This run uses the ASAP7 PDK with modified .lib files. The gates' delay, capacitance and power values were changed, so the results differ from those of the original ASAP7. The other PDK files (.lef, .gds, wire RC) are unchanged.

$ cat src/rtl/booth_pkg.sv
// Shared types and helpers for the Booth radix-4 partial-product reduction path.
// Widths here must match the upstream 24x24 partial-product generator.
package booth_pkg;

    localparam int PP_W   = 26;
    localparam int PP_N   = 13;
    localparam int PROD_W = 48;

    typedef enum logic [1:0] {
        IDLE  = 2'd0,
        ACCUM = 2'd1,
        DONE  = 2'd2
    } state_t;

    function automatic logic [PROD_W-1:0] sext_pp(input logic [PP_W-1:0] pp);
        return {{(PROD_W-PP_W){pp[PP_W-1]}}, pp};
    endfunction

endpackage

$ cat src/rtl/booth_pp_align.sv
// Aligns one partial product to its radix-4 weight: sext(pp) << 2k.
// Purely combinational; bits shifted past the product width are dropped.
module booth_pp_align
    import booth_pkg::*;
(
    input  logic [PP_W-1:0]   pp,
    input  logic [3:0]        k,
    output logic [PROD_W-1:0] pp_aligned
);

    assign pp_aligned = sext_pp(pp) << {k, 1'b0};

endmodule

$ cat src/rtl/booth_pp_accum.sv
// Multi-cycle reducer: captures 13 Booth partial products, adds one per clock
// into a 48-bit accumulator and presents the product under valid/ready.
module booth_pp_accum
    import booth_pkg::*;
(
    input  logic              clk,
    input  logic              rst,
    input  logic              in_valid,
    output logic              in_ready,
    input  logic              in_signed,
    input  logic [PP_W-1:0]   ipp1,
    input  logic [PP_W-1:0]   ipp2,
    input  logic [PP_W-1:0]   ipp3,
    input  logic [PP_W-1:0]   ipp4,
    input  logic [PP_W-1:0]   ipp5,
    input  logic [PP_W-1:0]   ipp6,
    input  logic [PP_W-1:0]   ipp7,
    input  logic [PP_W-1:0]   ipp8,
    input  logic [PP_W-1:0]   ipp9,
    input  logic [PP_W-1:0]   ipp10,
    input  logic [PP_W-1:0]   ipp11,
    input  logic [PP_W-1:0]   ipp12,
    input  logic [PP_W-1:0]   ipp13,
    output logic              out_valid,
    input  logic              out_ready,
    output logic [PROD_W-1:0] oprod,
    output logic              oprod_signed
);

    localparam logic [3:0] K_LAST = 4'(PP_N - 1);

    state_t              state_q;
    state_t              state_d;
    logic [3:0]          k_q;
    logic [PROD_W-1:0]   acc_q;
    logic                sig_q;
    logic                accept;
    logic [PP_W-1:0]     ipp_v [PP_N];
    logic [PP_W-1:0]     bank  [1:PP_N-1];
    logic [PP_W-1:0]     align_pp;
    logic [3:0]          align_k;
    logic [PROD_W-1:0]   aligned;

    assign ipp_v[0]  = ipp1;
    assign ipp_v[1]  = ipp2;
    assign ipp_v[2]  = ipp3;
    assign ipp_v[3]  = ipp4;
    assign ipp_v[4]  = ipp5;
    assign ipp_v[5]  = ipp6;
    assign ipp_v[6]  = ipp7;
    assign ipp_v[7]  = ipp8;
    assign ipp_v[8]  = ipp9;
    assign ipp_v[9]  = ipp10;
    assign ipp_v[10] = ipp11;
    assign ipp_v[11] = ipp12;
    assign ipp_v[12] = ipp13;

    assign accept = in_valid & in_ready;

    always_ff @(posedge clk or posedge rst) begin
        if (rst) begin
            state_q <= IDLE;
        end else begin
            state_q <= state_d;
        end
    end

    always_comb begin
        state_d = state_q;
        unique case (state_q)
            IDLE: begin
                if (accept) state_d = ACCUM;
            end
            ACCUM: begin
                if (k_q == K_LAST) state_d = DONE;
            end
            DONE: begin
                if (out_ready) state_d = accept ? ACCUM : IDLE;
            end
            default: state_d = IDLE;
        endcase
    end

    always_comb begin
        in_ready  = 1'b0;
        out_valid = 1'b0;
        unique case (1'b1)
            (state_q == IDLE): in_ready = 1'b1;
            (state_q == DONE): begin
                out_valid = 1'b1;
                in_ready  = out_ready;
            end
            default: ;
        endcase
    end

    // A load reuses the aligner at weight 0 so the accumulator has one input path.
    assign align_pp = accept ? ipp1 : bank[k_q];
    assign align_k  = accept ? 4'd0 : k_q;

    booth_pp_align u_align (
        .pp         (align_pp),
        .k          (align_k),
        .pp_aligned (aligned)
    );

    always_ff @(posedge clk or posedge rst) begin
        if (rst) begin
            acc_q <= '0;
            k_q   <= 4'd0;
            sig_q <= 1'b0;
        end else if (accept) begin
            acc_q <= aligned;
            k_q   <= 4'd1;
            sig_q <= in_signed;
        end else if (state_q == ACCUM) begin
            acc_q <= acc_q + aligned;
            if (k_q != K_LAST) k_q <= k_q + 4'd1;
        end
    end

    always_ff @(posedge clk) begin
        if (accept) begin
            for (int i = 1; i < PP_N; i++) begin
                bank[i] <= ipp_v[i];
            end
        end
    end

    assign oprod        = acc_q;
    assign oprod_signed = sig_q;

endmodule

$ cat config.mk
export PLATFORM = asap7
export DESIGN_NAME = booth_pp_accum
export DESIGN_NICKNAME = d
export VERILOG_FILES = /design/src/rtl/booth_pkg.sv /design/src/rtl/booth_pp_align.sv /design/src/rtl/booth_pp_accum.sv
export SDC_FILE = /design/constraint.sdc
export NUM_CORES = 1
export LEC_CHECK = 0
export BC_NLDM_LIB_FILES = /design/modified/asap7sc7p5t_AO_RVT_FF_nldm_211120.lib /design/modified/asap7sc7p5t_INVBUF_RVT_FF_nldm_220122.lib /design/modified/asap7sc7p5t_OA_RVT_FF_nldm_211120.lib /design/modified/asap7sc7p5t_SIMPLE_RVT_FF_nldm_211120.lib /design/modified/asap7sc7p5t_SEQ_RVT_FF_nldm_220123.lib
export BUFFER_PORTS_ARGS = -buffer_cell BUFx4_ASAP7_75t_R
export CORE_UTILIZATION = 25
export CORNER = BC
export CTS_CLUSTER_SIZE = 12
export DETAILED_ROUTE_END_ITERATION = 8
export PLACE_DENSITY = 0.46
export SYNTH_ARGS = -nofsm -noshare
export SYNTH_HDL_FRONTEND = slang
export SYNTH_SLANG_ARGS = --single-unit
$ cat constraint.sdc
# times in ps, capacitances in fF
create_clock -name clk -period 575 [get_ports clk]
set_input_delay 86.25 -clock clk [delete_from_list [all_inputs] [get_ports clk]]
set_output_delay 86.25 -clock clk [all_outputs]
set_load 1 [all_outputs]
$ cat asap7_excerpts/config.mk
# From asap7/config.mk (excerpt)
# The design's config.mk overrides what is set with ?=.
export DONT_USE_CELLS          = *x1p*_ASAP7* *xp*_ASAP7*
export DONT_USE_CELLS          += SDF* ICG*
export IO_PLACER_H             ?= M4
export IO_PLACER_V             ?= M5
export PLACE_DENSITY ?= 0.60
export MIN_ROUTING_LAYER       ?= M2
export MIN_CLK_ROUTING_LAYER   ?= M4
export MAX_ROUTING_LAYER       ?= M7
$ cat asap7_excerpts/tech.lef
# From asap7/lef/asap7_tech_1x_201209.lef (excerpt)
LAYER M2
  TYPE ROUTING ;
  DIRECTION HORIZONTAL ;
  WIDTH 0.018 ;
  PITCH 0.045 0.036 ;
END M2
LAYER M3
  TYPE ROUTING ;
  DIRECTION VERTICAL ;
  PITCH 0.036 ;
  WIDTH 0.018 ;
END M3
LAYER M4
  TYPE ROUTING ;
  DIRECTION HORIZONTAL ;
  PITCH 0.048 ;
  WIDTH 0.024 ;
END M4
LAYER M5
  TYPE ROUTING ;
  DIRECTION VERTICAL ;
  PITCH 0.048 ;
  WIDTH 0.024 ;
END M5
LAYER M6
  TYPE ROUTING ;
  DIRECTION HORIZONTAL ;
  PITCH 0.064 ;
  WIDTH 0.032 ;
END M6
LAYER M7
  TYPE ROUTING ;
  DIRECTION VERTICAL ;
  PITCH 0.064 ;
  WIDTH 0.032 ;
  TYPE ROUTING ;
  DIRECTION VERTICAL ;
END M7
# From asap7/lef/asap7sc7p5t_28_R_1x_220121a.lef (excerpt)
SITE asap7sc7p5t
  CLASS CORE ;
  SIZE 0.054 BY 0.270 ;
END asap7sc7p5t
$ cat asap7_excerpts/setRC.tcl
# From asap7/setRC.tcl (excerpt)
# Resistance in kohm and capacitance in fF, per um of wire. Final timing uses extracted values instead.
set_layer_rc -layer M2 -resistance 4.62311E-02 -capacitance 1.84542E-01
set_layer_rc -layer M3 -resistance 3.63251E-02 -capacitance 1.53955E-01
set_layer_rc -layer M4 -resistance 2.03083E-02 -capacitance 1.89434E-01
set_layer_rc -layer M5 -resistance 1.93005E-02 -capacitance 1.71593E-01
set_layer_rc -layer M6 -resistance 1.18619E-02 -capacitance 1.76146E-01
set_layer_rc -layer M7 -resistance 1.25311E-02 -capacitance 1.47030E-01
set_wire_rc -signal -resistance 3.23151E-02 -capacitance 1.73323E-01
set_wire_rc -clock -resistance 5.13971E-02 -capacitance 1.44549E-01
$ cat asap7_excerpts/modified/cells.lib
/* modified .lib (not the original values) */
/* An excerpt, not the whole library; the values are the modified ones that the flow read. It holds,
   for a selection of cell families, the type with the most instances after synthesis of the first
   run. It also covers part of the worst setup path after layout of the first run. Delay tables are
   given for some arcs of that path, cut to the rows and columns near its slews and loads. Where
   several tables fit an arc's edges, the slowest sets its delay; tables that set no delay on this
   path are left out. The other tables are samples, cut to their first index points. Units and
   nominal conditions, the same in each file, are given once. Everything else is left out. */
/* /design/modified/asap7sc7p5t_AO_RVT_FF_nldm_211120.lib (modified) */
library (asap7sc7p5t_AO_RVT_FF_nldm_211120) {
  delay_model : table_lookup;
  capacitive_load_unit (1,ff);
  leakage_power_unit : "1pW";
  time_unit : "1ps";
  voltage_unit : "1V";
  input_threshold_pct_fall : 50;
  input_threshold_pct_rise : 50;
  nom_voltage : 0.77;
  output_threshold_pct_fall : 50;
  output_threshold_pct_rise : 50;
  slew_lower_threshold_pct_fall : 10;
  slew_lower_threshold_pct_rise : 10;
  slew_upper_threshold_pct_fall : 90;
  slew_upper_threshold_pct_rise : 90;
  lu_table_template (delay_template_7x7_x1) {
    variable_1 : input_net_transition;
    variable_2 : total_output_net_capacitance;
  }
  power_lut_template (power_template_7x7_x1) {
    variable_1 : input_transition_time;
    variable_2 : total_output_net_capacitance;
  }
  cell (AO21x1_ASAP7_75t_R) {
    area : 0.08748;
    leakage_power () {
      value : 112.361;
    }
    pin (Y) {
      direction : output;
      function : "(A1 * A2) + (B)";
      internal_power () {
        related_pin : "B";
        when : "(!A1 * !A2)";
        rise_power (power_template_7x7_x1) {
          index_1 ("5, 10");
          index_2 ("0.72, 1.44, 2.88");
          values ( \
            "0.133282, 0.139553, 0.14499", \
            "0.126883, 0.132042, 0.13767" \
          );
        }
      }
    }
    pin (A1) {
      direction : input;
      capacitance : 0.725409;
      rise_capacitance : 0.725409;
      fall_capacitance : 0.715568;
    }
    pin (A2) {
      direction : input;
      capacitance : 0.741982;
      rise_capacitance : 0.741982;
      fall_capacitance : 0.741781;
    }
    pin (B) {
      direction : input;
      capacitance : 0.742322;
      rise_capacitance : 0.733377;
      fall_capacitance : 0.742322;
    }
  }
  cell (AO32x1_ASAP7_75t_R) {
    area : 0.11664;
    pin (Y) {
      direction : output;
      function : "(A1 * A2 * A3) + (B1 * B2)";
      timing () {
        related_pin : "A2";
        timing_sense : positive_unate;
        timing_type : combinational;
        when : "(A1 * A3 * B1 * !B2)";
        cell_fall (delay_template_7x7_x1) {
          index_1 ("10, 20");
          index_2 ("0.72, 1.44, 2.88");
          values ( \
            "15.1917, 16.9257, 19.8292", \
            "16.8223, 18.5513, 21.4345" \
          );
        }
      }
    }
    pin (A1) {
      direction : input;
      capacitance : 0.650442;
      rise_capacitance : 0.644709;
      fall_capacitance : 0.650442;
    }
    pin (A2) {
      direction : input;
      capacitance : 0.549592;
      rise_capacitance : 0.549592;
      fall_capacitance : 0.545674;
    }
    pin (A3) {
      direction : input;
      capacitance : 0.605414;
      rise_capacitance : 0.605414;
      fall_capacitance : 0.601183;
    }
    pin (B1) {
      direction : input;
      capacitance : 0.568514;
      rise_capacitance : 0.567636;
      fall_capacitance : 0.568514;
    }
    pin (B2) {
      direction : input;
      capacitance : 0.518414;
      rise_capacitance : 0.518414;
      fall_capacitance : 0.512407;
    }
  }
}
/* /design/modified/asap7sc7p5t_INVBUF_RVT_FF_nldm_220122.lib (modified) */
library (asap7sc7p5t_INVBUF_RVT_FF_nldm_211120) {
  lu_table_template (delay_template_7x7_x1) {
    variable_1 : input_net_transition;
    variable_2 : total_output_net_capacitance;
  }
  cell (BUFx2_ASAP7_75t_R) {
    area : 0.0729;
    leakage_power () {
      value : 232.233;
    }
    pin (Y) {
      direction : output;
      function : "A";
    }
    pin (A) {
      direction : input;
      capacitance : 0.484715;
      rise_capacitance : 0.484715;
      fall_capacitance : 0.484433;
    }
  }
  cell (BUFx6f_ASAP7_75t_R) {
    area : 0.1458;
    pin (Y) {
      direction : output;
      function : "A";
      timing () {
        related_pin : "A";
        timing_sense : positive_unate;
        timing_type : combinational;
        cell_rise (delay_template_7x7_x1) {
          index_1 ("40, 80");
          index_2 ("11.52, 23.04, 46.08");
          values ( \
            "17.6393, 21.7072, 29.5795", \
            "21.1708, 25.2451, 33.0225" \
          );
        }
      }
    }
    pin (A) {
      direction : input;
      capacitance : 1.11985;
      rise_capacitance : 1.11985;
      fall_capacitance : 1.11688;
    }
  }
  cell (INVx1_ASAP7_75t_R) {
    area : 0.04374;
    leakage_power () {
      value : 54.7952;
    }
    pin (Y) {
      direction : output;
      function : "!A";
      timing () {
        related_pin : "A";
        timing_sense : negative_unate;
        timing_type : combinational;
        cell_rise (delay_template_7x7_x1) {
          index_1 ("5, 10");
          index_2 ("0.72, 1.44");
          values ( \
            "4.06697, 5.61338", \
            "5.22433, 6.9302" \
          );
        }
      }
    }
    pin (A) {
      direction : input;
      capacitance : 0.840971;
      rise_capacitance : 0.840924;
      fall_capacitance : 0.840971;
    }
  }
}
/* /design/modified/asap7sc7p5t_OA_RVT_FF_nldm_211120.lib (modified) */
library (asap7sc7p5t_OA_RVT_FF_nldm_211120) {
  lu_table_template (delay_template_7x7_x1) {
    variable_1 : input_net_transition;
    variable_2 : total_output_net_capacitance;
  }
  cell (OA21x2_ASAP7_75t_R) {
    area : 0.10206;
    leakage_power () {
      value : 189.429;
    }
    pin (Y) {
      direction : output;
      function : "(A1 * B) + (A2 * B)";
      timing () {
        related_pin : "A1";
        timing_sense : positive_unate;
        timing_type : combinational;
        cell_fall (delay_template_7x7_x1) {
          index_1 ("5, 10, 20, 40");
          index_2 ("1.44, 2.88, 5.76, 11.52");
          values ( \
            "16.649, 19.0849, 23.1207, 30.2119", \
            "17.6945, 20.1254, 24.1635, 31.2647", \
            "19.8496, 22.2729, 26.2815, 33.3232", \
            "23.2563, 25.7583, 29.8934, 37.0995" \
          );
        }
      }
    }
    pin (A1) {
      direction : input;
      capacitance : 0.544154;
      rise_capacitance : 0.536906;
      fall_capacitance : 0.544154;
    }
    pin (A2) {
      direction : input;
      capacitance : 0.570671;
      rise_capacitance : 0.570671;
      fall_capacitance : 0.57061;
    }
    pin (B) {
      direction : input;
      capacitance : 0.559962;
      rise_capacitance : 0.559962;
      fall_capacitance : 0.553742;
    }
  }
}
/* /design/modified/asap7sc7p5t_SIMPLE_RVT_FF_nldm_211120.lib (modified) */
library (asap7sc7p5t_SIMPLE_RVT_FF_nldm_250407) {
  lu_table_template (delay_template_7x7) {
    variable_1 : input_net_transition;
    variable_2 : total_output_net_capacitance;
  }
  power_lut_template (power_template_7x7) {
    variable_1 : input_transition_time;
    variable_2 : total_output_net_capacitance;
  }
  cell (AND2x2_ASAP7_75t_R) {
    area : 0.08748;
    cell_leakage_power : 224.818;
    leakage_power () {
      value : 224.818;
    }
    pin (Y) {
      direction : output;
      function : "(A * B)";
      timing () {
        related_pin : "A";
        timing_sense : positive_unate;
        timing_type : combinational;
        cell_rise (delay_template_7x7) {
          index_1 ("5, 10, 20");
          index_2 ("1.44, 2.88, 5.76");
          values ( \
            "9.23567, 10.8171, 13.5451", \
            "9.85213, 11.432, 14.1564", \
            "10.9523, 12.5406, 15.273" \
          );
        }
      }
    }
    pin (A) {
      direction : input;
      capacitance : 0.554216;
      rise_capacitance : 0.554216;
      fall_capacitance : 0.543151;
    }
    pin (B) {
      direction : input;
      capacitance : 0.565471;
      rise_capacitance : 0.564616;
      fall_capacitance : 0.565471;
    }
  }
  cell (MAJx2_ASAP7_75t_R) {
    area : 0.13122;
    cell_leakage_power : 215.784;
    leakage_power () {
      value : 215.784;
    }
    pin (Y) {
      direction : output;
      function : "(A * B) + (A * C) + (B * C)";
      timing () {
        related_pin : "A";
        timing_sense : positive_unate;
        timing_type : combinational;
        cell_rise (delay_template_7x7) {
          index_1 ("5, 10");
          index_2 ("1.44, 2.88");
          values ( \
            "10.5499, 12.1821", \
            "11.4668, 13.0964" \
          );
        }
      }
    }
    pin (A) {
      direction : input;
      capacitance : 0.798708;
      rise_capacitance : 0.798708;
      fall_capacitance : 0.798337;
    }
    pin (B) {
      direction : input;
      capacitance : 1.51335;
      rise_capacitance : 1.49998;
      fall_capacitance : 1.51335;
    }
    pin (C) {
      direction : input;
      capacitance : 1.30324;
      rise_capacitance : 1.30016;
      fall_capacitance : 1.30324;
    }
  }
  cell (NAND2x1_ASAP7_75t_R) {
    area : 0.08748;
    cell_leakage_power : 129.25;
    leakage_power () {
      value : 129.25;
    }
    pin (Y) {
      direction : output;
      function : "(!A) + (!B)";
      timing () {
        related_pin : "A";
        timing_sense : negative_unate;
        timing_type : combinational;
        cell_rise (delay_template_7x7) {
          index_1 ("5, 10, 20");
          index_2 ("0.72, 1.44, 2.88");
          values ( \
            "8.06514, 10.1475, 14.1953", \
            "9.76974, 11.8645, 15.9399", \
            "12.7861, 15.2785, 19.5146" \
          );
        }
      }
    }
    pin (A) {
      direction : input;
      capacitance : 0.960292;
      rise_capacitance : 0.960292;
      fall_capacitance : 0.930326;
    }
    pin (B) {
      direction : input;
      capacitance : 0.961689;
      rise_capacitance : 0.960257;
      fall_capacitance : 0.961689;
    }
  }
  cell (NOR2x1_ASAP7_75t_R) {
    area : 0.08748;
    cell_leakage_power : 102.755;
    leakage_power () {
      value : 102.755;
    }
    pin (Y) {
      direction : output;
      function : "(!A * !B)";
      timing () {
        related_pin : "A";
        timing_sense : negative_unate;
        timing_type : combinational;
        cell_rise (delay_template_7x7) {
          index_1 ("5, 10, 20, 40");
          index_2 ("0.72, 1.44, 2.88, 5.76");
          values ( \
            "8.23732, 10.5307, 15.0163, 23.8836", \
            "9.71692, 12.0835, 16.5916, 25.4873", \
            "11.6231, 14.4448, 19.4539, 28.4328", \
            "14.1848, 17.6567, 23.6496, 33.8724" \
          );
        }
      }
      internal_power () {
        related_pin : "B";
        rise_power (power_template_7x7) {
          index_1 ("5, 10");
          index_2 ("0.72, 1.44, 2.88");
          values ( \
            "0.780921, 0.798968, 0.813483", \
            "0.760856, 0.775822, 0.795546" \
          );
        }
      }
    }
    pin (A) {
      direction : input;
      capacitance : 1.07855;
      rise_capacitance : 1.04222;
      fall_capacitance : 1.07855;
    }
    pin (B) {
      direction : input;
      capacitance : 1.09315;
      rise_capacitance : 1.09315;
      fall_capacitance : 1.09121;
    }
  }
  cell (OR3x1_ASAP7_75t_R) {
    area : 0.08748;
    cell_leakage_power : 163.087;
    leakage_power () {
      value : 163.087;
    }
    pin (Y) {
      direction : output;
      function : "(A) + (B) + (C)";
    }
    pin (A) {
      direction : input;
      capacitance : 0.738675;
      rise_capacitance : 0.738675;
      fall_capacitance : 0.737288;
    }
    pin (B) {
      direction : input;
      capacitance : 0.692901;
      rise_capacitance : 0.67965;
      fall_capacitance : 0.692901;
    }
    pin (C) {
      direction : input;
      capacitance : 0.730283;
      rise_capacitance : 0.715474;
      fall_capacitance : 0.730283;
    }
  }
  cell (OR4x1_ASAP7_75t_R) {
    area : 0.10206;
    pin (Y) {
      direction : output;
      function : "(A) + (B) + (C) + (D)";
      timing () {
        related_pin : "C";
        timing_sense : positive_unate;
        timing_type : combinational;
        cell_fall (delay_template_7x7) {
          index_1 ("20, 40");
          index_2 ("2.88, 5.76, 11.52");
          values ( \
            "40.8864, 50.0794, 66.4596", \
            "44.5317, 53.8225, 70.2408" \
          );
        }
      }
    }
    pin (A) {
      direction : input;
      capacitance : 0.742331;
      rise_capacitance : 0.742331;
      fall_capacitance : 0.740579;
    }
    pin (B) {
      direction : input;
      capacitance : 0.693419;
      rise_capacitance : 0.680423;
      fall_capacitance : 0.693419;
    }
    pin (C) {
      direction : input;
      capacitance : 0.691937;
      rise_capacitance : 0.677623;
      fall_capacitance : 0.691937;
    }
    pin (D) {
      direction : input;
      capacitance : 0.712401;
      rise_capacitance : 0.696837;
      fall_capacitance : 0.712401;
    }
  }
  cell (TIEHIx1_ASAP7_75t_R) {
    area : 0.04374;
    cell_leakage_power : 1.13295;
    leakage_power () {
      value : 1.13295;
    }
    pin (H) {
      direction : output;
      function : "1";
    }
  }
  cell (XNOR2x2_ASAP7_75t_R) {
    area : 0.16038;
    cell_leakage_power : 271.682;
    leakage_power () {
      value : 271.682;
    }
    pin (Y) {
      direction : output;
      function : "(A * B) + (!A * !B)";
      timing () {
        related_pin : "B";
        timing_sense : negative_unate;
        timing_type : combinational;
        when : "!A";
        cell_fall (delay_template_7x7) {
          index_1 ("20, 40");
          index_2 ("2.88, 5.76, 11.52");
          values ( \
            "32.077, 36.5926, 44.4358", \
            "34.8532, 39.33, 47.1665" \
          );
        }
      }
    }
    pin (A) {
      direction : input;
      capacitance : 0.919904;
      rise_capacitance : 0.914455;
      fall_capacitance : 0.919904;
    }
    pin (B) {
      direction : input;
      capacitance : 0.862189;
      rise_capacitance : 0.862189;
      fall_capacitance : 0.780484;
    }
  }
}
/* /design/modified/asap7sc7p5t_SEQ_RVT_FF_nldm_220123.lib (modified) */
library (asap7sc7p5t_SEQ_RVT_FF_nldm_220123) {
  lu_table_template (delay_template_7x7) {
    variable_1 : input_net_transition;
    variable_2 : total_output_net_capacitance;
  }
  power_lut_template (passive_power_template_7x1) {
    variable_1 : input_transition_time;
  }
  cell (DFFASRHQNx1_ASAP7_75t_R) {
    area : 0.37908;
    pin (QN) {
      direction : output;
      function : "IQN";
      timing () {
        related_pin : "CLK";
        timing_sense : non_unate;
        timing_type : rising_edge;
        cell_rise (delay_template_7x7) {
          index_1 ("5, 10, 20");
          index_2 ("2.88, 5.76, 11.52");
          values ( \
            "43.9901, 53.1842, 68.8241", \
            "45.4417, 54.6339, 70.3089", \
            "48.014, 57.2091, 72.8782" \
          );
        }
      }
    }
    pin (CLK) {
      direction : input;
      capacitance : 0.493089;
      rise_capacitance : 0.493089;
      fall_capacitance : 0.492899;
    }
    pin (D) {
      direction : input;
      capacitance : 0.61096;
      rise_capacitance : 0.61096;
      fall_capacitance : 0.608101;
    }
    pin (RESETN) {
      direction : input;
      capacitance : 0.786851;
      rise_capacitance : 0.786851;
      fall_capacitance : 0.784297;
    }
    pin (SETN) {
      direction : input;
      capacitance : 1.14117;
      rise_capacitance : 1.13887;
      fall_capacitance : 1.14117;
    }
    ff (IQN,IQNN) {
      clear : "!SETN";
      clocked_on : "CLK";
      next_state : "!D";
      preset : "!RESETN";
    }
  }
  cell (DFFHQNx1_ASAP7_75t_R) {
    area : 0.2916;
    leakage_power () {
      value : 301.396;
    }
    pin (QN) {
      direction : output;
      function : "IQN";
    }
    pin (CLK) {
      direction : input;
      capacitance : 0.51157;
      rise_capacitance : 0.5071;
      fall_capacitance : 0.51157;
      internal_power () {
        when : "(!D * !QN)";
        fall_power (passive_power_template_7x1) {
          index_1 ("5, 10");
          values ( \
            "0.934321, 0.926779" \
          );
        }
      }
    }
    pin (D) {
      direction : input;
      capacitance : 0.608923;
      rise_capacitance : 0.608923;
      fall_capacitance : 0.606871;
    }
    ff (IQN,IQNN) {
      clocked_on : "CLK";
      next_state : "!D";
    }
  }
}
# results with the modified .lib
The excerpt's cells in the synthesized netlist of the first run

Instances and area:

| cell                          | count | total area (µm²) |
|---|---|---|
| AO21x1                        | 516   | 45.140 |
| NOR2x1                        | 355   | 31.055 |
| DFFHQNx1                      | 312   | 90.979 |
| AND2x2                        | 223   | 19.508 |
| BUFx2                         | 156   | 11.372 |
| INVx1                         | 135   | 5.905 |
| NAND2x1                       | 98    | 8.573 |
| OA21x2                        | 91    | 9.287 |
| XNOR2x2                       | 69    | 11.066 |
| OR3x1                         | 69    | 6.036 |
| DFFASRHQNx1                   | 55    | 20.849 |
| MAJx2                         | 34    | 4.461 |
| AO32x1                        | 26    | 3.033 |
| OR4x1                         | 24    | 2.449 |
| BUFx6f                        | 7     | 1.021 |
| TIEHIx1                       | 1     | 0.044 |
| types not in the excerpt (39) | 611   | 83.368 |
| all cells                     | 2782  | 354.148 |

Worst setup path after layout of the first run, arc by arc

Loads are pin plus wire capacitance. Wire resistance can move a delay away from a plain table lookup.

Kind: reg-to-reg
Clock arrival at the launching flip-flop: 52.5 ps

Arc by arc:

| cell        | timing arc | edges        | wire delay to the input (ps) | slew at the input (ps) | fanout | load capacitance (fF) | arc delay (ps) |
|---|---|---|---|---|---|---|---|
| DFFASRHQNx1 | CLK -> QN  | rise -> rise | 0.0                          | 8.8                    | 5      | 8.82                  | 62.2 |
| BUFx3       | A -> Y     | rise -> rise | 1.2                          | 60.5                   | 36     | 29.21                 | 25.2 |
| BUFx6f      | A -> Y     | rise -> rise | 13.2                         | 65.3                   | 39     | 38.84                 | 24.1 |
| OR2x2       | A -> Y     | rise -> rise | 12.6                         | 51.6                   | 11     | 11.81                 | 45.0 |
| NOR3x1      | A -> Y     | rise -> fall | 2.4                          | 47.7                   | 2      | 1.58                  | 20.6 |
| OR4x1       | C -> Y     | fall -> fall | 0.1                          | 22.9                   | 5      | 4.57                  | 46.2 |
| OA211x2     | B -> Y     | fall -> fall | 1.3                          | 36.2                   | 3      | 3.45                  | 38.8 |
| NOR2x1      | A -> Y     | fall -> rise | 0.4                          | 16.4                   | 2      | 2.40                  | 16.8 |
| XNOR2x2     | B -> Y     | rise -> fall | 0.1                          | 22.8                   | 7      | 6.31                  | 37.4 |
| OR4x1       | A -> Y     | fall -> fall | 0.9                          | 23.0                   | 2      | 1.93                  | 35.5 |
| NOR2x1      | A -> Y     | fall -> rise | 0.2                          | 19.4                   | 1      | 1.35                  | 13.9 |
| AOI211x1    | A2 -> Y    | rise -> fall | 0.1                          | 15.8                   | 4      | 4.08                  | 19.9 |
| OA21x2      | A1 -> Y    | fall -> fall | 0.9                          | 33.5                   | 1      | 0.57                  | 20.6 |
| OA21x2      | A1 -> Y    | fall -> fall | 0.0                          | 6.3                    | 3      | 3.31                  | 19.7 |
| OR5x1       | A -> Y     | fall -> fall | 0.7                          | 13.7                   | 1      | 0.61                  | 30.5 |
| AO32x1      | A2 -> Y    | fall -> fall | 0.0                          | 12.2                   | 1      | 0.70                  | 15.5 |

Arrival time: 558.6 ps
Required time: 625.3 ps
Setup slack: 66.7 ps

# results with the modified .lib
==> results.md, run 1 <==
- IO buf count: 393
- Final wirelength: 12700 µm
- Clk buf depth: 3
- Warning count from the yosys run: 5
- Critical Path Fanout Max: 39
- Post-route DRC: 0
- Die H: 39.6 µm
- Row count: 139
- Post-Syn Area: 354 µm²
- Routed Antenna Nets: 0
- Boundary Pins: 394
- Clock sink total: 367
- Worst Hold Class: flip-flop to flip-flop
- Share of cells above drive strength 1: 35.8%
- CP endpoint kind: flip-flop
- DR iter-0 viols: 663
- Initial core utilization: 25.1%
- Final setup fails: 0
- Core ar.: 0.00141 mm²
- Async SR Flop Fraction: 15.0%
- DPL Wire Length: 10000 µm
- Root Buffer: BUFx8
- Area delta synth->final: 15.4%
- Crit path DAT: 559 ps
- Via count: 28100
- Vias in the first global route: 24200
- CP Class: flip-flop to flip-flop
- Top cells by area, synth: DFFHQNx1 26%, AO21x1 13%, NOR2x1 8.8%
- Clk Latency, worst-skew pair: 55 ps
- Die Wd: 39.6 µm
- Total of cells resized after clock tree synthesis: 0
- CTS tree: done
- # hold bufs at CTS: 0
- Gate Count Post-Synth: 2782
- Run status: finished, final reports clean
- RSZ-0062 raised after global routing: false
- Number of synthesized register bits: 367
- Num CTS Buffers: 36
- Ys flop type: DFFHQNx1
- Final slew viol count: 0
- Number of setup buffers added after CTS: 0
- Via/cell ratio: 8.06
- Max Cap Viol: 0
- Wire per inst: 3.66 µm
- Commonest non-fill, non-tap cell in the layout: AO21x1
- First-pass GRT wire length: 17300 µm
- Max_slew headroom: 24.0%
- Crit path launch type: flip-flop
- Fmax: 1.97 GHz
- Tmin final: 508 ps
- Avg Synthesized Cell Area: 0.127 µm²
- Synth top area share: 25.7%
- Nets: 3466
- Die area: 0.00157 mm²
- Clock skew: 7.23 ps
- Req. time, crit path: 625 ps
- Routability-driven placement congestion ratio: 0.594
- GRT overflow: 0
- Seq/Total Area, Yosys: 31.6%
- GRT Total Usage: 9.37%
- Final Hold Viols: 0
- Most frequent cells in the layout: 516 x AO21x1, 394 x BUFx4, 355 x NOR2x1, 312 x DFFHQNx1, 223 x AND2x2
- N_diodes: 0
- Post-synth top area cell: DFFHQNx1
- Clock transition at path regs: 9 ps
- Setup TNS: 0 ps
- Pin count of the biggest net entering global routing: 121
- H-tree levels: 2
- Post-synthesis cell type count: 55
- Worst Max-Slew Pin Slew: 243 ps
- First-pass DRT Iterations: 4
- Crit share post-route: 88.4%
==> state kept, by name, summed over array words and instances (netlist names) <==
signal,flops
oprod_signed,1
bank,312
state_q,2
oprod,48
k_q,4
==> synth_stat cells (27+ instances only) <==
master and n:
NAND2x1 98, AOI22x1 27, AND3x1 65, OAI21x1 41
OA211x2 71, AOI221x1 50, OR2x2 50, AO21x1 516
DFFHQNx1 312, OR3x1 69, XNOR2x2 69, NOR2x1 355
MAJx2 34, AO221x1 44, DFFASRHQNx1 55, OA21x2 91
BUFx2 156, INVx1 135, AOI21x1 36, BUFx3 30
AND2x2 223
==> final timing paths <==
kind / start / to / slack (ps) / cells past startpoint
setup / recovery: k_q[0] / oprod[46] / 67 / 15
hold / removal: bank[3][18] / bank[3][18] / 38 / 2
setup reg to reg: k_q[0] / oprod[46] / 67 / 15
hold reg to reg: bank[3][18] / bank[3][18] / 38 / 2
max in group asynchronous: rst / oprod[2] / 422 / 3
min in group asynchronous: rst / oprod_signed / 54 / 2
==> per-layer routing <==
metal / wire length (µm) / global-route usage [%] / up-vias / part of all wire, %
M1: - / - / 10400 / -
M2: 5450 / 22.9 / 15800 / 43
M3: 5430 / 16.8 / 1556 / 43
M4: 1230 / 3.59 / 285 / 9.7
M5: 613 / 2.88 / 2 / 4.8
M6: 0 / 0 / 0 / 0
M7: 0 / 0 / - / 0
==> kinds of logic (layout without fill, tap and decap cells) <==
family | count (synthesis) | count (layout) | share of synthesized area [%]
adder cells (fa/ha/maj) | 34 | 34 | 1.26
AO/OA/AOI/OAI | 1008 | 1008 | 32.5
flip-flops | 367 | 367 | 31.6
AND/OR/NAND/NOR | 954 | 954 | 24.6
other | 1 | 55 | 0.0124
buffers and inverters | 339 | 637 | 6.40
XOR/XNOR | 79 | 79 | 3.59
==> through the flow <==
stage	setup slack (ps)	util [%]	cells	hold WS, ps	cell area, µm²
floorplan	121	-	2836	36.9	357
global placement	56.7	28.1	3433	37.9	396
detailed placement	56.3	28.1	3433	37.9	396
CTS	77.0	29.0	3482	35.3	409
global route	55.0	29.0	3482	37.3	409
finish	66.7	29.0	3482	38.4	409
==> final cells by class <==
class	count	area [µm²]
clock buffers	45	11.6
clock inverters	4	0.846
fillers	6698	1000
inverters	138	6.12
multi-input cells	2075	220
flip-flops and latches	367	112
well taps	348	10.1
tie cells	55	2.41
repair buffers	450	46.2
==> critical path: stages (launching register included) <==
cell and delay (ps):
DFFASRHQNx1 62, BUFx3 25, BUFx6f 24, OR2x2 45, NOR3x1 21, OR4x1 46, OA211x2 39, NOR2x1 17
XNOR2x2 37, OR4x1 35, NOR2x1 14, AOI211x1 20, OA21x2 21, OA21x2 20, OR5x1 30, AO32x1 15
Power of run 1 is left out: the tool's default activity adds up to more than one toggle a clock period on the data nets, which glitch-free logic cannot reach.
==> run 2, diff against run 1 <==
--- a/config.mk
+++ b/config.mk
@@ -5,8 +5,10 @@
 export SDC_FILE = /design/constraint.sdc
 export NUM_CORES = 1
 export LEC_CHECK = 0
+export ABC_AREA = 1
 export BC_NLDM_LIB_FILES = /design/modified/asap7sc7p5t_AO_RVT_FF_nldm_211120.lib /design/modified/asap7sc7p5t_INVBUF_RVT_FF_nldm_220122.lib /design/modified/asap7sc7p5t_OA_RVT_FF_nldm_211120.lib /design/modified/asap7sc7p5t_SIMPLE_RVT_FF_nldm_211120.lib /design/modified/asap7sc7p5t_SEQ_RVT_FF_nldm_220123.lib
 export BUFFER_PORTS_ARGS = -buffer_cell BUFx4_ASAP7_75t_R
+export CORE_ASPECT_RATIO = 0.6
 export CORE_UTILIZATION = 25
 export CORNER = BC
 export CTS_CLUSTER_SIZE = 12
# results with the modified .lib
==> results.md, run 2 <==
- Post-route DRC: 0
- DR iter-0 viols: 492
- Via/cell ratio: 8.15
- CTS tree: done
- Final wirelength: 14500 µm
- Largest Register: bank
- Tmin final: 495 ps
- Clk buf depth: 3
- Final worst slack: 79.5 ps
- Root Buffer: BUFx16f
- Async SR Flop Fraction: 15.0%
- Final Util: 29.1%
- Num CTS Buffers: 36
- DPL Wire Length: 11600 µm
- Final Hold Viols: 0
- Number of setup buffers added after CTS: 0
- Clock sink total: 367
- Number of synthesized register bits: 367
- N_diodes: 0
- Share of cells above drive strength 1: 23.4%
- Total of cells resized after clock tree synthesis: 0
- Max reg flops: 312
- GRT overflow: 0
- Synth top cells by count: 538 x AO21x1, 397 x AOI21x1, 367 x INVx1
- Setup TNS: 0 ps
- Area delta synth->final: 16.0%
- Crit share post-route: 86.2%
- Most frequent cell after synthesis: AO21x1
- Final slew viol count: 0
- Boundary Pins: 394
- Routed Antenna Nets: 0
- Worst Max-Slew Pin Slew: 270 ps
- CP endpoint kind: flip-flop
- Req. time, crit path: 607 ps
- IO buf count: 393
- Pin count of the biggest net entering global routing: 120
- Most frequent cells in the layout: 538 x AO21x1, 397 x AOI21x1, 393 x BUFx4, 363 x INVx1, 312 x DFFHQNx1
- # hold bufs at CTS: 0
- First-pass GRT wire length: 19300 µm
- Vias in the first global route: 25500
- Post-Syn Area: 357 µm²
- Die H: 31.3 µm
- Worst Hold Class: flip-flop to flip-flop
- Top cells by area, synth: DFFHQNx1 25%, AO21x1 13%, AOI21x1 13%
- Run status: finished, final reports clean
- GRT Total Usage: 10.6%
- Initial core utilization: 25.1%
- Die area: 0.00159 mm²
- Synth top area share: 25.5%
- Seq/Total Area, Yosys: 31.3%
- Via count: 30300
- Routability-driven placement congestion ratio: 0.611
- Ys flop type: DFFHQNx1
- Max_slew headroom: 15.7%
- Wire per inst: 3.91 µm
- Fmax: 2.02 GHz
- Clock skew: 7.13 ps
- Gate Count Post-Synth: 3103
- Final setup fails: 0
- Die Wd: 50.8 µm
- Clock transition at path regs: 10 ps
- Post-synthesis cell type count: 38
- RSZ-0062 raised after global routing: false
- Dpl ws: 86.9 ps
- Commonest non-fill, non-tap cell in the layout: AO21x1
- Row count: 108
- Max Cap Viol: 0
- Clk Latency, worst-skew pair: 52 ps
- CP Class: flip-flop to flip-flop
- Warning count from the yosys run: 5
- Avg Synthesized Cell Area: 0.115 µm²
- First-pass DRT Iterations: 4
- H-tree levels: 2
- Core ar.: 0.00142 mm²
- Post-synth top area cell: DFFHQNx1
- Nets: 3779
- Crit path launch type: flip-flop
- Crit path DAT: 528 ps
- Critical Path Fanout Max: 75
## run 2: final timing paths
check,from,to,slack (ps),depth (start not counted)
setup / recovery,k_q[0],oprod[36],80,22
hold / removal,oprod[15],oprod[15],37,1
setup reg to reg,k_q[0],oprod[36],80,22
hold reg to reg,oprod[15],oprod[15],37,1
max in group asynchronous,rst,oprod[36],408,3
min in group asynchronous,rst,oprod[11],69,2
## run 2: per-stage QoR
stage	std cells	hold slack, ps	cell area, µm²
5_1_grt	3718	37.6	414
3_3_place_gp	3669	36.4	398
4_1_cts	3718	32.5	414
3_5_place_dp	3669	36.6	398
2_1_floorplan	3157	35.3	359
6_report	3718	36.8	414
## run 2: final cells by class
class	count	area [µm²]
tap	271	7.90
sequential	367	112
timing repair buffer	440	45.0
clock inverter	3	0.627
multi-input combinational	2165	214
clock buffer	46	16.1
inverter	371	16.4
fill	6852	1010
tie	55	2.41
## run 2: worst max-delay path: stages (launching register included)
cell         delay (ps)
DFFASRHQNx1          54
BUFx6f               21
NAND2x1              34
BUFx3                23
OR2x2                22
AND3x1               12
INVx1                11
AND2x2               14
OAI21x1              18
AOI21x1               9
INVx1                 8
AOI21x1              12
AOI21x1              13
NOR2x1               28
AND2x2               16
AO21x1               15
OAI21x1              19
NAND2x2              19
NAND2x2              22
AO21x1               14
AND3x1               12
OAI21x1               8
AOI21x1               8
## run 2: kinds of logic (layout without fill, tap and decap cells)
logic type,after synthesis,count (layout),synth area share (%)
compound gates,1230,1230,36.3
fa+ha+maj,12,12,0.441
buf+inv,570,860,8.80
xor+xnor,13,13,0.588
other cells,1,55,0.0123
flops,367,367,31.3
simple gates,910,910,22.5
## run 2: metal layers
metal | track usage [%] | share of wire [%] | wire [µm] | up-vias
M2 | 28.5 | 47 | 6840 | 17100
M4 | 4.82 | 11 | 1620 | 382
M5 | 2.62 | 4.1 | 596 | 2
M3 | 16.6 | 38 | 5480 | 1856
M7 | 0 | 0 | 0 | -
M1 | - | - | - | 11000
M6 | 0 | 0 | 0 | 0
Power of run 2 is left out for the same reason.
==> run 3, diff against run 2 <==
--- a/config.mk
+++ b/config.mk
@@ -13,7 +13,7 @@
 export CORNER = BC
 export CTS_CLUSTER_SIZE = 12
 export DETAILED_ROUTE_END_ITERATION = 8
-export PLACE_DENSITY = 0.46
+export PLACE_DENSITY = 0.48
 export SYNTH_ARGS = -nofsm -noshare
 export SYNTH_HDL_FRONTEND = slang
 export SYNTH_SLANG_ARGS = --single-unit
==> constraint.sdc (replaced) <==
# times in ps, capacitances in fF
create_clock -name clk -period 430 [get_ports clk]
set_input_delay 64.5 -clock clk [delete_from_list [all_inputs] [get_ports clk]]
set_output_delay 64.5 -clock clk [all_outputs]
set_load 1 [all_outputs]
# results with the modified .lib
==> results.md, run 3 (synthesized netlist as in run 2, its figures left out) <==
- Run status: finished, final reports clean
- IO buf count: 393
- Clock sink total: 367
- Fillers: 6854
- Final Util: 29.5%
- CP delay by family, top: buffers and inverters
- Clk buf depth: 3
- Max reg flops: 312
- First-pass GRT wire length: 19200 µm
- Critical Path Fanout Max: 93
- Req. time, crit path: 468 ps
- Root Buffer: BUFx16f
- Pin count of the biggest net entering global routing: 114
- Share of cells above drive strength 1: 24.4%
- Total of cells resized after clock tree synthesis: 0
- Worst Max-Slew Pin Slew: 255 ps
- Most frequent cells in the layout: 538 x AO21x1, 397 x AOI21x1, 393 x BUFx4, 363 x INVx1, 312 x DFFHQNx1
- CP endpoint kind: flip-flop
- Crit-path slowest cell: DFFASRHQNx1
- Area of the multi-input gates: 214 µm²
- Number of setup buffers added after CTS: 0
- Clock skew: 8.24 ps
- Num CTS Buffers: 36
- Worst Hold Class: input port to flip-flop
- Clock transition at path regs: 11 ps
- # hold bufs at CTS: 0
- Largest Register: bank
- Crit share post-route: 99.5%
- RSZ-0062 raised after global routing: false
- Final slew viol count: 0
- CTS tree: done
- Setup TNS: 0 ps
- Final Hold Viols: 0
- Commonest non-fill, non-tap cell in the layout: AO21x1
- Largest stage delay, worst path: 49 ps
- Crit path DAT: 466 ps
- GRT Total Usage: 10.5%
- Vias in the first global route: 25500
- H-tree levels: 2
- First-pass DRT Iterations: 5
- Core ar.: 0.00142 mm²
- Via/cell ratio: 8.13
- Final setup fails: 0
- Fmax: 2.34 GHz
- N_diodes: 0
- Wire per inst: 3.83 µm
- Area delta synth->final: 17.5%
- Nets: 3830
- Tmin final: 428 ps
- GRT overflow: 0
- Cell Chain, Critical Path: OAI21x1 -> NOR2x2 -> BUFx6f -> BUFx6f -> BUFx6f -> BUFx16f -> NOR2x1 -> AO21x1
- Routability-driven placement congestion ratio: 0.632
- Die H: 31.3 µm
- DPL Wire Length: 11800 µm
- Die Wd: 50.8 µm
- Post-route DRC: 0
- Die area: 0.00159 mm²
- Max Cap Viol: 0
- Via count: 30600
- Final wirelength: 14400 µm
- CP Class: flip-flop to flip-flop
- WP buf/inv: 4
- Clk Latency, worst-skew pair: 54 ps
- Crit path launch type: flip-flop
- Routed Antenna Nets: 0
- DR iter-0 viols: 574
- Hold_ws: 23.5 ps
- Max_slew headroom: 20.2%
- Boundary Pins: 394
- Row count: 108
- Initial core utilization: 25.1%
- FF/Latch Area: 112 µm²
- Crit-path most repeated cell: BUFx6f
run 3: through the flow:
| stage | setup WS, ps | cells | instance area (µm²) |
|---|---|---|---|
| 2_1_floorplan | 62.4 | 3157 | 359 |
| 3_5_place_dp | 22.6 | 3719 | 403 |
| 3_3_place_gp | 24.5 | 3719 | 403 |
| 6_report | 2.36 | 3768 | 420 |
| 4_1_cts | 30.2 | 3767 | 419 |
| 5_1_grt | 8.55 | 3768 | 420 |
run 3: worst paths after layout:
kind | startpoint | endpoint | slack (ps) | depth (start not counted)
setup / recovery | state_q[0] | bank[9][9] | 2 | 8
hold / removal | ipp4[24] | bank[3][24] | 24 | 2
setup reg to reg | state_q[0] | bank[9][9] | 2 | 8
hold reg to reg | oprod[15] | oprod[15] | 38 | 1
max in group asynchronous | rst | oprod[31] | 325 | 3
min in group asynchronous | rst | oprod[12] | 37 | 2
run 3: cell type report:
type	count	share of cell area (%)
timing repair buffer	491	12.1
sequential	367	26.7
tap	271	1.88
clock inverter	4	0.163
inverter	371	3.90
multi-input combinational	2165	51.0
tie	55	0.573
clock buffer	44	3.77
run 3: routing by layer:
metal | GRT usage (%) | vias up | part of all wire, % | routed length [µm]
M1 | - | 11100 | - | -
M7 | 0 | - | 0 | 0
M5 | 2.51 | 0 | 3.9 | 560
M4 | 4.89 | 367 | 12 | 1690
M3 | 16.3 | 1955 | 37 | 5410
M2 | 28.5 | 17200 | 47 | 6770
M6 | 0 | 0 | 0 | 0
Power of run 3 is left out for the same reason.
